**config.mk**
```make
export PLATFORM = asap7
export DESIGN_NAME = instr_prefetch
export DESIGN_NICKNAME = d
export VERILOG_FILES = /design/src/rtl/instr_prefetch.sv
export SDC_FILE = /design/constraint.sdc
export NUM_CORES = 1
export LEC_CHECK = 0
export BUFFER_PORTS_ARGS = -buffer_cell BUFx2_ASAP7_75t_R
export CAP_MARGIN = 10
export CORE_ASPECT_RATIO = 0.7
export CORE_UTILIZATION = 50
export CORNER = BC
export CTS_CLUSTER_DIAMETER = 5
export DETAILED_ROUTE_END_ITERATION = 12
export GPL_ROUTABILITY_DRIVEN = 0
export PLACE_DENSITY = 0.71
export SYNTH_ARGS = -nofsm -noshare
export SYNTH_HDL_FRONTEND = slang
export SYNTH_SLANG_ARGS = --single-unit
```
**constraint.sdc**
```tcl
# times in ps, capacitances in fF
create_clock -name clock -period 390 [get_ports clock]
set_input_delay 0 -clock clock [delete_from_list [all_inputs] [get_ports clock]]
set_output_delay 0 -clock clock [all_outputs]
set_load 5 [all_outputs]
```
**src/rtl/instr_prefetch.sv**
```systemverilog
// ---------------------------------------------------------------------------
// instr_prefetch
//   Instruction fetch stage sitting directly in front of the execute core.
//   Issues single-word reads on a req/ack memory bus (at most one outstanding),
//   buffers the returned words with their PCs in a small FIFO, and hands them
//   to the core over a valid/ready interface. A redirect (taken branch/jump)
//   flushes the buffer and restarts fetch at a new word address.
//
// Parameters
//   DEPTH     FIFO entries (power of two, >= 2)
//   RESET_PC  first fetch word address after reset
//
// Ports
//   clock          in   single clock, all state changes on posedge
//   reset          in   synchronous, active-low reset
//   mem_req        out  read request to memory
//   mem_addr       out  word address of the current request
//   mem_ack        in   memory returns mem_rdata for the current request
//   mem_rdata      in   returned instruction word (used when mem_req & mem_ack)
//   instr          out  instruction at FIFO head (0 when empty)
//   instr_pc       out  word address of instr (0 when empty)
//   instr_valid    out  FIFO head is valid
//   instr_ready    in   core takes the head this cycle
//   redirect       in   flush and restart fetch
//   redirect_addr  in   new fetch address, used when redirect=1
// ---------------------------------------------------------------------------
module instr_prefetch #(
    parameter int unsigned DEPTH    = 4,
    parameter logic [31:0] RESET_PC = 32'h0000_0000
) (
    input  logic        clock,
    input  logic        reset,
    output logic        mem_req,
    output logic [31:0] mem_addr,
    input  logic        mem_ack,
    input  logic [31:0] mem_rdata,
    output logic [31:0] instr,
    output logic [31:0] instr_pc,
    output logic        instr_valid,
    input  logic        instr_ready,
    input  logic        redirect,
    input  logic [31:0] redirect_addr
);

    localparam int unsigned PTR_W = $clog2(DEPTH);
    localparam int unsigned CNT_W = PTR_W + 1;
    localparam logic [CNT_W-1:0] DEPTH_C = CNT_W'(DEPTH);

    typedef enum logic [1:0] {
        S_IDLE    = 2'd0,
        S_REQ     = 2'd1,
        S_DISCARD = 2'd2
    } state_t;

    state_t           state_q, state_d;
    logic [31:0]      mem_addr_q, mem_addr_d;
    logic [31:0]      fetch_pc_q, fetch_pc_d;
    logic [PTR_W-1:0] wr_ptr_q, wr_ptr_d;
    logic [PTR_W-1:0] rd_ptr_q, rd_ptr_d;
    logic [CNT_W-1:0] count_q, count_d;
    logic [CNT_W-1:0] count_after;

    logic [31:0] data_mem [DEPTH];
    logic [31:0] pc_mem   [DEPTH];

    logic push;
    logic pop;
    logic credit;

    // A redirect voids both the pop and the push of its cycle.
    always_comb begin
        pop         = instr_valid & instr_ready & ~redirect;
        push        = (state_q == S_REQ) & mem_ack & ~redirect;
        count_after = count_q + CNT_W'(push) - CNT_W'(pop);
        // A new request is only launched when the word it returns is
        // guaranteed a slot, so the outstanding word never overflows.
        credit      = (count_after < DEPTH_C);
    end

    always_comb begin
        state_d    = state_q;
        mem_addr_d = mem_addr_q;
        fetch_pc_d = fetch_pc_q;
        count_d    = count_after;
        wr_ptr_d   = wr_ptr_q + PTR_W'(push);
        rd_ptr_d   = rd_ptr_q + PTR_W'(pop);

        if (redirect) begin
            count_d    = '0;
            wr_ptr_d   = '0;
            rd_ptr_d   = '0;
            fetch_pc_d = redirect_addr;
            case (state_q)
                S_IDLE: begin
                    state_d    = S_REQ;
                    mem_addr_d = redirect_addr;
                end
                S_REQ, S_DISCARD: begin
                    if (mem_ack) begin
                        // The outstanding word completes now and is dropped,
                        // so the bus is free to go straight to the target.
                        state_d    = S_REQ;
                        mem_addr_d = redirect_addr;
                    end else begin
                        // Request still pending: keep the old address on the
                        // bus until it completes, then throw the data away.
                        state_d = S_DISCARD;
                    end
                end
                default: state_d = S_IDLE;
            endcase
        end else begin
            case (state_q)
                S_IDLE: begin
                    if (credit) begin
                        state_d    = S_REQ;
                        mem_addr_d = fetch_pc_q;
                    end
                end
                S_REQ: begin
                    if (mem_ack) begin
                        fetch_pc_d = mem_addr_q + 32'd1;
                        mem_addr_d = mem_addr_q + 32'd1;
                        if (!credit) begin
                            state_d = S_IDLE;
                        end
                    end
                end
                S_DISCARD: begin
                    // FIFO is empty here (flushed by the redirect), so the
                    // target can be issued immediately.
                    if (mem_ack) begin
                        state_d    = S_REQ;
                        mem_addr_d = fetch_pc_q;
                    end
                end
                default: state_d = S_IDLE;
            endcase
        end
    end

    always_ff @(posedge clock) begin
        if (!reset) begin
            state_q    <= S_IDLE;
            mem_addr_q <= RESET_PC;
            fetch_pc_q <= RESET_PC;
            count_q    <= '0;
            wr_ptr_q   <= '0;
            rd_ptr_q   <= '0;
        end else begin
            state_q    <= state_d;
            mem_addr_q <= mem_addr_d;
            fetch_pc_q <= fetch_pc_d;
            count_q    <= count_d;
            wr_ptr_q   <= wr_ptr_d;
            rd_ptr_q   <= rd_ptr_d;
        end
    end

    // Storage is not reset; outputs are masked while the FIFO is empty.
    always_ff @(posedge clock) begin
        if (reset && push) begin
            data_mem[wr_ptr_q] <= mem_rdata;
            pc_mem[wr_ptr_q]   <= mem_addr_q;
        end
    end

    always_comb begin
        mem_req     = (state_q != S_IDLE);
        mem_addr    = mem_addr_q;
        instr_valid = (count_q != '0);
        instr       = instr_valid ? data_mem[rd_ptr_q] : 32'h0;
        instr_pc    = instr_valid ? pc_mem[rd_ptr_q]   : 32'h0;
    end

endmodule

```
# Yosys cells after proc, flatten, opt, wreduce, memory -nomap -nowiden
# Memory sizes are Yosys's and may differ from the RTL's. A register that Yosys moved wholly into a read port is not among the register bits.
# Index checks and enable logic that the tools add are counted.
# op_classes
addsub	5
order_cmp	1
n_eq_ne	8
n_mux	23
n_bitwise	6
n_reduce_logical	12
# ops
cell	n
two-way mux 32 bit	9
case mux 32 bit (3 select lines)	1
case mux 32 bit (2 select lines)	1
adder 32 x 1 -> 32 bit, second input constant	1
two-way mux 2 bit	8
!= test 3 bit, second input constant	5
case mux 2 bit (3 select lines)	1
AND reduction 6 bit	1
nonzero test 2 bit	3
adder 2 x 1 -> 2 bit	2
AND 1 bit	4
case mux 2 bit (2 select lines)	1
AND reduction 4 bit	1
nonzero test 4 bit	1
OR reduction 2 bit	2
adder 3 x 1 -> 3 bit	1
< comparator 3 bit, second input constant	1
!= test 3 x 1 -> 1 bit, second input constant	1
nonzero test 3 bit	1
subtractor 3 x 1 -> 3 bit	1
equality test 2 x 1 -> 1 bit, second input constant	1
equality test 2 bit, second input constant	1
zero test 2 bit	1
two-way mux 1 bit	2
3 further kinds	4
# word_totals
ff_bits	73
ramBits	256
input_bits	69
output_inout_bits	98
elab_cells	63
mem_count	2
# mem_list
memory	depth	width	rd	rd_ports_with_merged_regs	wr	line_no	text
data_mem	4	32	1	1	1	63	logic [31:0] data_mem [DEPTH];
pc_mem	4	32	1	1	1	64	logic [31:0] pc_mem [DEPTH];

# Depth between registers and ports, before layout
# Gate-level depths: netlist (run 1).
# logic_depth
depth_word	10
depth_mapped	15

# Least setup slack after synthesis (run 1)
# OpenSTA, ideal clock, no wires.
# synth_path
kind	flip-flop to flip-flop
startpoint	register state_q[0]
endpoint	register mem_addr_q[23] (netlist: mem_addr[23])
setup_time_ps	11.8
arrival_ps	332.7
slack_ps	45.5
path_stages_with_launch	16
cell_sequence	DFFHQNx1 -> INVx1 -> BUFx2 -> NAND2x1 -> BUFx2 -> XNOR2x2 -> AND3x1 -> FAx1 -> INVx1 -> OR4x1 -> BUFx2 -> NAND2x1 -> BUFx2 -> BUFx2 -> OA21x2 -> OAI22x1
# synth_between
elab_chain_cells	8
word_cells_on_any_way	19
classes_between	add/sub: 2; order compare: 1; eq/ne: 7; mux: 3; bitwise: 2; reduce/logical: 4
# synth_lines
item	line_no	text
start: declaration	55	state_t state_q, state_d;
start signal: assignment	151	state_q <= state_d;
equality test 2 x 1 -> 1 bit	73, 93, 113	
AND 1 bit (2 in a row)	73	push = (state_q == S_REQ) & mem_ack & ~redirect;
adder 3 x 1 -> 3 bit	74	count_after = count_q + CNT_W'(push) - CNT_W'(pop);
subtractor 3 x 1 -> 3 bit	74	
< comparator 3 bit	77	credit = (count_after < DEPTH_C);
!= test 3 bit (no line)	--	
AND reduction 6 bit (no line)	--	
end signal: assignment	152	mem_addr_q <= mem_addr_d;
end: declaration	56	logic [31:0] mem_addr_q, mem_addr_d;
# Several ways; a longest one is shown, not always the timed one.
# A chain may end at the register's enable or synchronous reset.

==> impl_metrics.csv, run 1 <==
group,metric,value,unit
sta,fin_crit_sh,89.9,%
floorplan,initial_core_util,50.4,%
sta,rsz0062_at_grt,"no",
routing,vias,19400,
final_layout,fin_area,298,um^2
synth,async_flop_share,0,%
synth,yosysUniqueCellTypes,40,
setup_path,critPathRequiredTime,390,ps
grt,grt_pass1_vias,18100,
floorplan,fp.dieH,20.4,um
sta,worst_pin_slew,206,ps
cts,numCtsBuffers,39,
synth,ys_warn_count,1,
sta,finalSetupViolations,0,
routing,wl_m2,2.21,mm
setup_path,cp_max_fo,53,
synth,ys.flop_type,"DFFHQNx1",
final_layout,layout_common_cells,"BUFx2 (550), DFFHQNx1 (328), NAND2x1 (212), INVx1 (193), OA21x2 (192)",
grt,grt_pass1_wl,9.13,mm
grt,grt_max_degree,69,
synth,synth_nets,2024,
pwr,power,0.00429,W
setup_path,r2r-start,"count_q[1]",
sta,max_slew_margin,35.8,%
synth,synth_seq_cells,329,
final_layout,final_common_cell,"BUFx2",
place,dp_hpwl,3.50,mm
synth,synth_area_leader_cell,"DFFHQNx1",
setup_path,crit_family,"flip-flops",
sta,setup_tns,0,ps
cts,cts.sinks,329,
cts,insertion_delay,73,ps
cts,cts_tree,"done",
grt,track_usage,12.1,%
pwr,p_leak,205,nW
synth,synth_top_area_share,39.5,%
cts,cts_resized,0,
sta,slew_viol_final,0,
min_path,worstHoldStart,"redirect_addr[0]",
final_layout,drive_gt1_share,50.1,%
routing,route.m4.wl,655,um
final_layout,fillers,2350,
job,cap_violations,0,
sta,layout_setup_ws,39.2,ps
sta,fin_crit,351,ps
synth,synth_area,243,um^2
pwr,powerDensity,14400,nW/um^2
final_layout,area_delta_synth_final,22.6,%
floorplan,die_w,28.4,um
final_layout,diodes,0,
synth,yosysSeqAreaShare,39.5,%
setup_path,path_buf_inv,2,
min_path,hp-class,"primary input to flop",
floorplan,core_area,483,um^2
routing,drt-pass1-iter-count,5,
setup_path,worst_setup_path_end_kind,"output pin",
cts,cts-htree-levels,2,
final_layout,num-nets-final,2465,
sta,fmax,2.85,GHz
outcome,status,"finished, final reports clean",
cts,cts_root_buf,"BUFx8",
routing,finalWirelength,5.91,mm
floorplan,num_io_pins,167,
cts,clock_path_buffers,3,
floorplan,dieArea,580,um^2
routing,wire_per_inst,2.28,um
place,place_area,250,um^2
setup_path,start_kind,"flop",
grt,grt.overflow.total,0,
sta,timing.final.hold_violations,0,
setup_path,cp_slowest_stage_delay,87,ps
setup_path,crit_start,"rd_ptr_q[0]",
setup_path,worst-setup-path-type,"flop to output pin",
synth,avgSynthCellArea,0.124,um^2
place,port_buffers,166,
setup_path,critical_path.slowest_cell,"DFFHQNx3",
sta,finClkSkew,8.25,ps
cts,cts.reportedPaths.clkPinSlew,11,ps
routing,remaining_drc_errors,0,
place,dp_slack,51.2,ps
routing,drt-initial-drc-count,442,
routing,drtAntennaViolNets,0,
floorplan,rows,68,
synth,synth_cells,1954,
setup_path,crit_chain,"BUFx6f -> OA211x2 -> OA21x2 -> BUFx2",
setup_path,arrival,351,ps
routing,viasPerCell,7.46,
routing,wl_m3,2.80,mm
synth,yosys-top-cells-area,"DFFHQNx1 (39%), OA21x2 (8.1%), NAND2x1 (7.6%)",
pwr,ir_drop,6.19,mV
-- flip-flops by register name, summed over array words and instances (netlist names) --
| register | flops |
|---|---|
| pc_mem | 128 |
| state_q | 2 |
| count_q | 3 |
| wr_ptr_q | 2 |
| data_mem | 128 |
| mem_addr | 32 |
| fetch_pc_q | 32 |
| rd_ptr_q | 2 |
-- layer usage --
metal / vias up / part of all wire [%] / global-route usage (%)
M7: - / 0 / 0
M6: 0 / 0 / 0
M5: 0 / 4.1 / 3.08
M4: 248 / 11 / 3.04
M3: 1247 / 47 / 24.5
M2: 10400 / 37 / 28.3
M1: 7437 / - / -
-- tightest hold or removal path, stage by stage --
cell and delay [ps]:
BUFx2 10, BUFx2 11, BUFx2 11, AND2x2 15, OR3x1 11, OA211x2 16
-- repair_timing --
action / 4_1_cts / 5_1_grt
setup buffers: 0 / 0
hold buffers: 382 / 0
endpoints found under the hold margin: 199 / 0
-- power breakdown --
| group | internal [W] | leakage, nW | total (W) | switching, W |
|---|---|---|---|---|
| Sequential | 0.00152 | 50.4 | 0.00166 | 0.000142 |
| Combinational | 0.000469 | 138 | 0.000822 | 0.000353 |
| Clock | 0.00113 | 17.0 | 0.00181 | 0.000680 |
| Total | 0.00312 | 205 | 0.00429 | 0.00118 |
-- cell usage after synthesis, types with 6 or more instances --
cell type and n:
OA211x2 158, OR2x2 16, OR3x1 37, AO22x1 9, AND2x2 158, DFFHQNx1 329, AO21x1 168, OR4x1 20
AND4x1 7, BUFx2 173, AOI21x1 69, AND3x1 34, OAI21x1 21, OR5x1 9, OA21x2 192, NOR2x1 80
XNOR2x2 16, AO222x2 6, INVx1 193, NAND2x1 212, AO221x1 9
-- per-stage QoR --
stage / cells / hold slack, ps / util (%)
detailed placement: 2143 / 19.4 / 51.9
global route: 2596 / 2.32 / 61.7
floorplan: 1954 / 3.43 / -
CTS: 2596 / 0.121 / 61.7
finish: 2596 / 3.85 / 61.7
global placement: 2143 / 19.3 / 51.9
-- logic make-up (layout without fill, tap and decap cells) --
family | after synthesis | in the layout | synth area share (%)
and+or+nand+nor | 577 | 577 | 21.1
DFF | 329 | 329 | 39.5
buffers and inverters | 374 | 845 | 9.03
adders and majority gates | 2 | 2 | 0.138
xor gates and xnor gates | 19 | 19 | 1.26
AOI/OAI and AO/OA | 653 | 653 | 29.0
-- final timing paths --
check                 end  slack, ps  cells past startpoint
max          instr_pc[26]         39                      4
max reg2reg   mem_addr[3]         47                      9
min reg2reg  pc_mem[0][1]         38                      1
min           mem_addr[0]          4                      6
-- cell type report --
type	count	area [um^2]	share of cell area, %
clock buffer	50	14.8	4.97
timing repair buffer	581	43.5	14.6
clock inverter	21	4.84	1.62
inverter	193	8.44	2.83
multi-input combinational	1251	125	42.1
sequential	329	96.0	32.2
tap	171	4.99	1.67
Note: power is estimated with default switching activity, not from simulation.
==> inputs of run 2 (changes only) <==
--- a/config.mk
+++ b/config.mk
@@ -10,6 +10,7 @@
 export CORE_ASPECT_RATIO = 0.7
 export CORE_UTILIZATION = 50
 export CORNER = BC
+export CTS_BUF_LIST = BUFx8_ASAP7_75t_R
 export CTS_CLUSTER_DIAMETER = 5
 export DETAILED_ROUTE_END_ITERATION = 12
 export GPL_ROUTABILITY_DRIVEN = 0
==> impl_metrics.csv, run 2 (synthesis gave the netlist of run 1 again) <==
group,metric,value,unit
routing,remaining_drc_errors,0,
cts,cts_root_buf,"BUFx8",
setup_path,critical_path.slowest_cell,"DFFHQNx3",
sta,whs,4.55,ps
floorplan,core_area,483,um^2
sta,finalSetupViolations,0,
final_layout,final_common_cell,"BUFx2",
place,place_area,250,um^2
setup_path,cp_slowest_stage_delay,87,ps
routing,drt-pass1-iter-count,4,
floorplan,initial_core_util,50.4,%
setup_path,critPathRequiredTime,390,ps
final_layout,num-nets-final,2438,
floorplan,die_w,28.4,um
cts,cts_hold_buf,350,
outcome,status,"finished, final reports clean",
setup_path,worst-r2r-setup-slack,45,ps
routing,drtAntennaViolNets,0,
cts,post-cts-setup-buffers,0,
final_layout,drive_gt1_share,49.0,%
min_path,worstHoldStart,"mem_rdata[30]",
grt,grt.overflow.total,0,
setup_path,arrival,350,ps
floorplan,rows,68,
routing,finalWirelength,5.80,mm
sta,fmax,2.86,GHz
setup_path,start_kind,"flop",
cts,clock_path_buffers,3,
cts,cts_resized,0,
sta,setup_tns,0,ps
grt,track_usage,11.9,%
sta,layout_setup_ws,40.0,ps
sta,finClkSkew,4.12,ps
job,cap_violations,0,
grt,grt_max_degree,69,
min_path,holdPathEnd,"data_mem[2][30]",
cts,cts-htree-levels,2,
sta,slew_viol_final,0,
setup_path,rr_worst_depth,9,
final_layout,layout_common_cells,"BUFx2 (516), DFFHQNx1 (328), NAND2x1 (212), INVx1 (202), OA21x2 (192)",
place,port_buffers,166,
sta,fin_crit,350,ps
place,dp_hpwl,3.50,mm
final_layout,reg_top3,"data_mem: 128 flops, pc_mem: 128 flops",
pwr,p_leak,195,nW
setup_path,worst-setup-path-type,"flop to output pin",
final_layout,area_delta_synth_final,17.7,%
cts,cts.sinks,329,
floorplan,num_io_pins,167,
pwr,powerDensity,12400,nW/um^2
setup_path,cp_max_fo,53,
floorplan,fp.dieH,20.4,um
min_path,whs_path_depth,6,
routing,wire_per_inst,2.26,um
min_path,hp-class,"primary input to flop",
sta,worst_pin_slew,205,ps
setup_path,r2r-start,"count_q[1]",
cts,cts_tree,"done",
cts,insertion_delay,63,ps
cts,cts.reportedPaths.clkPinSlew,11,ps
setup_path,worst_setup_path_end_kind,"output pin",
sta,max_slew_margin,35.8,%
final_layout,diodes,0,
place,dp_slack,51.2,ps
grt,grt_pass1_vias,17800,
cts,numCtsBuffers,44,
routing,vias,19100,
routing,viasPerCell,7.45,
routing,drt-initial-drc-count,460,
sta,rsz0062_at_grt,"no",
sta,fin_crit_sh,89.7,%
pwr,ir_drop,4.30,mV
sta,timing.final.hold_violations,0,
grt,grt_pass1_wl,8.99,mm
final_layout,fin_area,286,um^2
setup_path,r2r_end,"mem_addr[3]",
setup_path,crit_chain,"BUFx6f -> OA211x2 -> OA21x2 -> BUFx2",
floorplan,dieArea,580,um^2
## run 2: changes by cell type in the layout (fill, tap and decap cells not counted), moves of 5 or more
cell | previous run | this run
BUFx8 | 5 | 49
BUFx16f | 35 | 0
BUFx2 | 550 | 516
INVx1 | 193 | 202
CKINVDCx5p33 | 6 | 1
## run 2: layout make-up
| cell class | instances | area [um^2] |
|---|---|---|
| fillers | 2454 | 197 |
| multi-input cells | 1251 | 125 |
| inverters | 193 | 8.44 |
| repair buffers | 549 | 41.1 |
| flip-flops and latches | 329 | 96.0 |
| clock inverters | 22 | 1.71 |
| well taps | 171 | 4.99 |
| clock buffers | 49 | 8.57 |
## run 2: per-layer routing
layer | GRT usage, % | wire length, um | vias to the layer above
M1 | - | - | 7378
M2 | 27.9 | 2190 | 10300
M3 | 24.1 | 2750 | 1200
M4 | 2.99 | 630 | 233
M5 | 2.91 | 226 | 4
M6 | 0 | 2 | 0
M7 | 0 | 0 | -
## run 2: critical path: cells and delay by family (launching register included)
kind            cells  cell delay, ps
flops               1              87
compound gates      2              63
buf+inv             2              64
## run 2: worst max path at each step
stage / startpoint / endpoint / cells after the start
finish: rd_ptr_q[0] / instr[4] / 4
global route: count_q[1] / mem_addr[3] / 9
CTS: count_q[1] / mem_addr[1] / 9
detailed placement: count_q[1] / mem_addr[12] / 9
global placement: count_q[1] / mem_addr[12] / 9
floorplan: state_q[0] / mem_addr[23] / 15
## run 2: per-stage QoR
step,std cells,utilization (%),total power (W)
floorplan,1954,-,0.00229
global placement,2143,51.9,0.00239
detailed placement,2143,51.9,0.00240
CTS,2564,59.3,0.00356
global route,2564,59.3,0.00365
finish,2564,59.3,0.00356
## run 2: report_power, final
group / switching, W / internal [W]
Combinational: 0.000349 / 0.000463
Sequential: 0.000142 / 0.00151
Clock: 0.000499 / 0.000590
Total: 0.000990 / 0.00257
==> inputs of run 3 (changes only) <==
--- a/config.mk
+++ b/config.mk
@@ -14,7 +14,7 @@
 export CTS_CLUSTER_DIAMETER = 5
 export DETAILED_ROUTE_END_ITERATION = 12
 export GPL_ROUTABILITY_DRIVEN = 0
-export PLACE_DENSITY = 0.71
+export PLACE_DENSITY = 0.8
 export SYNTH_ARGS = -nofsm -noshare
 export SYNTH_HDL_FRONTEND = slang
 export SYNTH_SLANG_ARGS = --single-unit
==> impl_metrics.csv, run 3 (synthesis gave the netlist of run 1 again) <==
group,metric,value,unit
pwr,powerDensity,12500,nW/um^2
floorplan,rows,68,
setup_path,cp_slowest_stage_delay,56,ps
cts,post-cts-setup-buffers,0,
grt,grt_pass1_vias,18300,
cts,cts_tree,"done",
setup_path,worst_setup_path_end_kind,"flop",
cts,cts.reportedPaths.clkPinSlew,12,ps
cts,cts_hold_buf,357,
grt,grt_max_degree,67,
floorplan,core_area,483,um^2
cts,cts.sinks,329,
routing,wire_per_inst,2.30,um
sta,whs,3.98,ps
final_layout,reg_top3,"data_mem: 128 flops, pc_mem: 128 flops",
floorplan,initial_core_util,50.4,%
sta,slew_viol_final,0,
sta,setup_tns,0,ps
grt,grt.overflow.total,0,
sta,fmax,2.81,GHz
routing,remaining_drc_errors,0,
grt,track_usage,12.2,%
final_layout,fillers,2247,
sta,fin_crit,356,ps
final_layout,diodes,0,
cts,insertion_delay,67,ps
setup_path,critical_path.slowest_cell,"DFFHQNx1",
setup_path,start_kind,"flop",
cts,cts-htree-levels,2,
pwr,ir_drop,4.88,mV
cts,clock_path_buffers,3,
sta,finalSetupViolations,0,
setup_path,arrival,414,ps
final_layout,final_common_cell,"BUFx2",
routing,drt-initial-drc-count,445,
pwr,power,0.00360,W
sta,finClkSkew,5.74,ps
job,cap_violations,0,
routing,finalWirelength,5.93,mm
sta,fin_crit_sh,91.4,%
setup_path,worst-setup-path-type,"flop to flop",
sta,timing.final.hold_violations,0,
setup_path,worst-r2r-setup-slack,34,ps
floorplan,fp.dieH,20.4,um
setup_path,critPathRequiredTime,447,ps
outcome,status,"finished, final reports clean",
setup_path,crit_chain,"NAND3x2 -> NAND2x1 -> OR3x1 -> FAx1 -> INVx1 -> OR4x1 -> NAND2x1 -> BUFx3 -> AO21x1 -> BUFx2 -> OA21x2 -> BUFx2",
floorplan,dieArea,580,um^2
cts,cts_root_buf,"BUFx8",
min_path,hp-class,"primary input to flop",
routing,wl_m2,2.08,mm
final_layout,drive_gt1_share,49.5,%
routing,drt-pass1-iter-count,4,
setup_path,cp_max_fo,38,
sta,rsz0062_at_grt,"no",
routing,vias,19600,
routing,route.m4.wl,785,um
floorplan,num_io_pins,167,
final_layout,layout_common_cells,"BUFx2 (523), DFFHQNx1 (328), NAND2x1 (212), INVx1 (199), OA21x2 (192)",
place,port_buffers,166,
sta,worst_pin_slew,205,ps
floorplan,die_w,28.4,um
sta,max_slew_margin,36.0,%
final_layout,fin_util,59.7,%
pwr,p_leak,197,nW
routing,wl_m3,2.81,mm
final_layout,num-nets-final,2451,
grt,grt_pass1_wl,9.16,mm
final_layout,area_delta_synth_final,18.5,%
routing,viasPerCell,7.58,
cts,numCtsBuffers,43,
place,dp_hpwl,3.56,mm
cts,cts_resized,0,
routing,drtAntennaViolNets,0,
run 3: worst max-delay path: cells and delay by family, from the launching register on:
family | cells | cell delay (ps)
buf+inv | 4 | 78
fa+ha+maj | 1 | 23
flops | 1 | 56
simple gates | 5 | 136
compound gates | 2 | 36
run 3: power by group:
part           internal (W)  total (W)  switching, W  leakage, nW
clock network      0.000596    0.00112      0.000524         8.72
registers           0.00151    0.00166      0.000143         50.4
logic              0.000465   0.000820      0.000355          138
total               0.00257    0.00360       0.00102          197
run 3: cell type report:
cell class              count  area (um^2)  area share [%]
clock buffers              49         8.57            2.98
clock inverters            25         2.27           0.790
inverters                 193         8.44            2.93
multi-input cells        1251          125            43.5
flip-flops and latches    329         96.0            33.3
well taps                 171         4.99            1.73
repair buffers            563         42.4            14.7
run 3: path summary, 6_finish.rpt:
check,from,to,depth (start not counted)
setup / recovery,count_q[1],mem_addr[6],12
hold / removal,redirect_addr[28],mem_addr[28],6
setup reg to reg,count_q[1],mem_addr[6],12
hold reg to reg,pc_mem[0][20],pc_mem[0][20],1
run 3: per-stage QoR:
stage / cells / setup slack (ps) / area (um^2)
floorplan: 1954 / 45.5 / 243
global placement: 2150 / 58.4 / 251
detailed placement: 2150 / 51.8 / 251
CTS: 2581 / 44.6 / 288
global route: 2581 / 27.3 / 288
finish: 2581 / 33.7 / 288
run 3: layer usage:
metal | global-route usage, % | share of wire (%) | vias up
M3 | 24.2 | 47 | 1513
M7 | 0 | 0 | -
M1 | - | - | 7408
M6 | 0 | 0 | 0
M5 | 3.33 | 4.2 | 2
M2 | 28.1 | 35 | 10400
M4 | 3.61 | 13 | 268
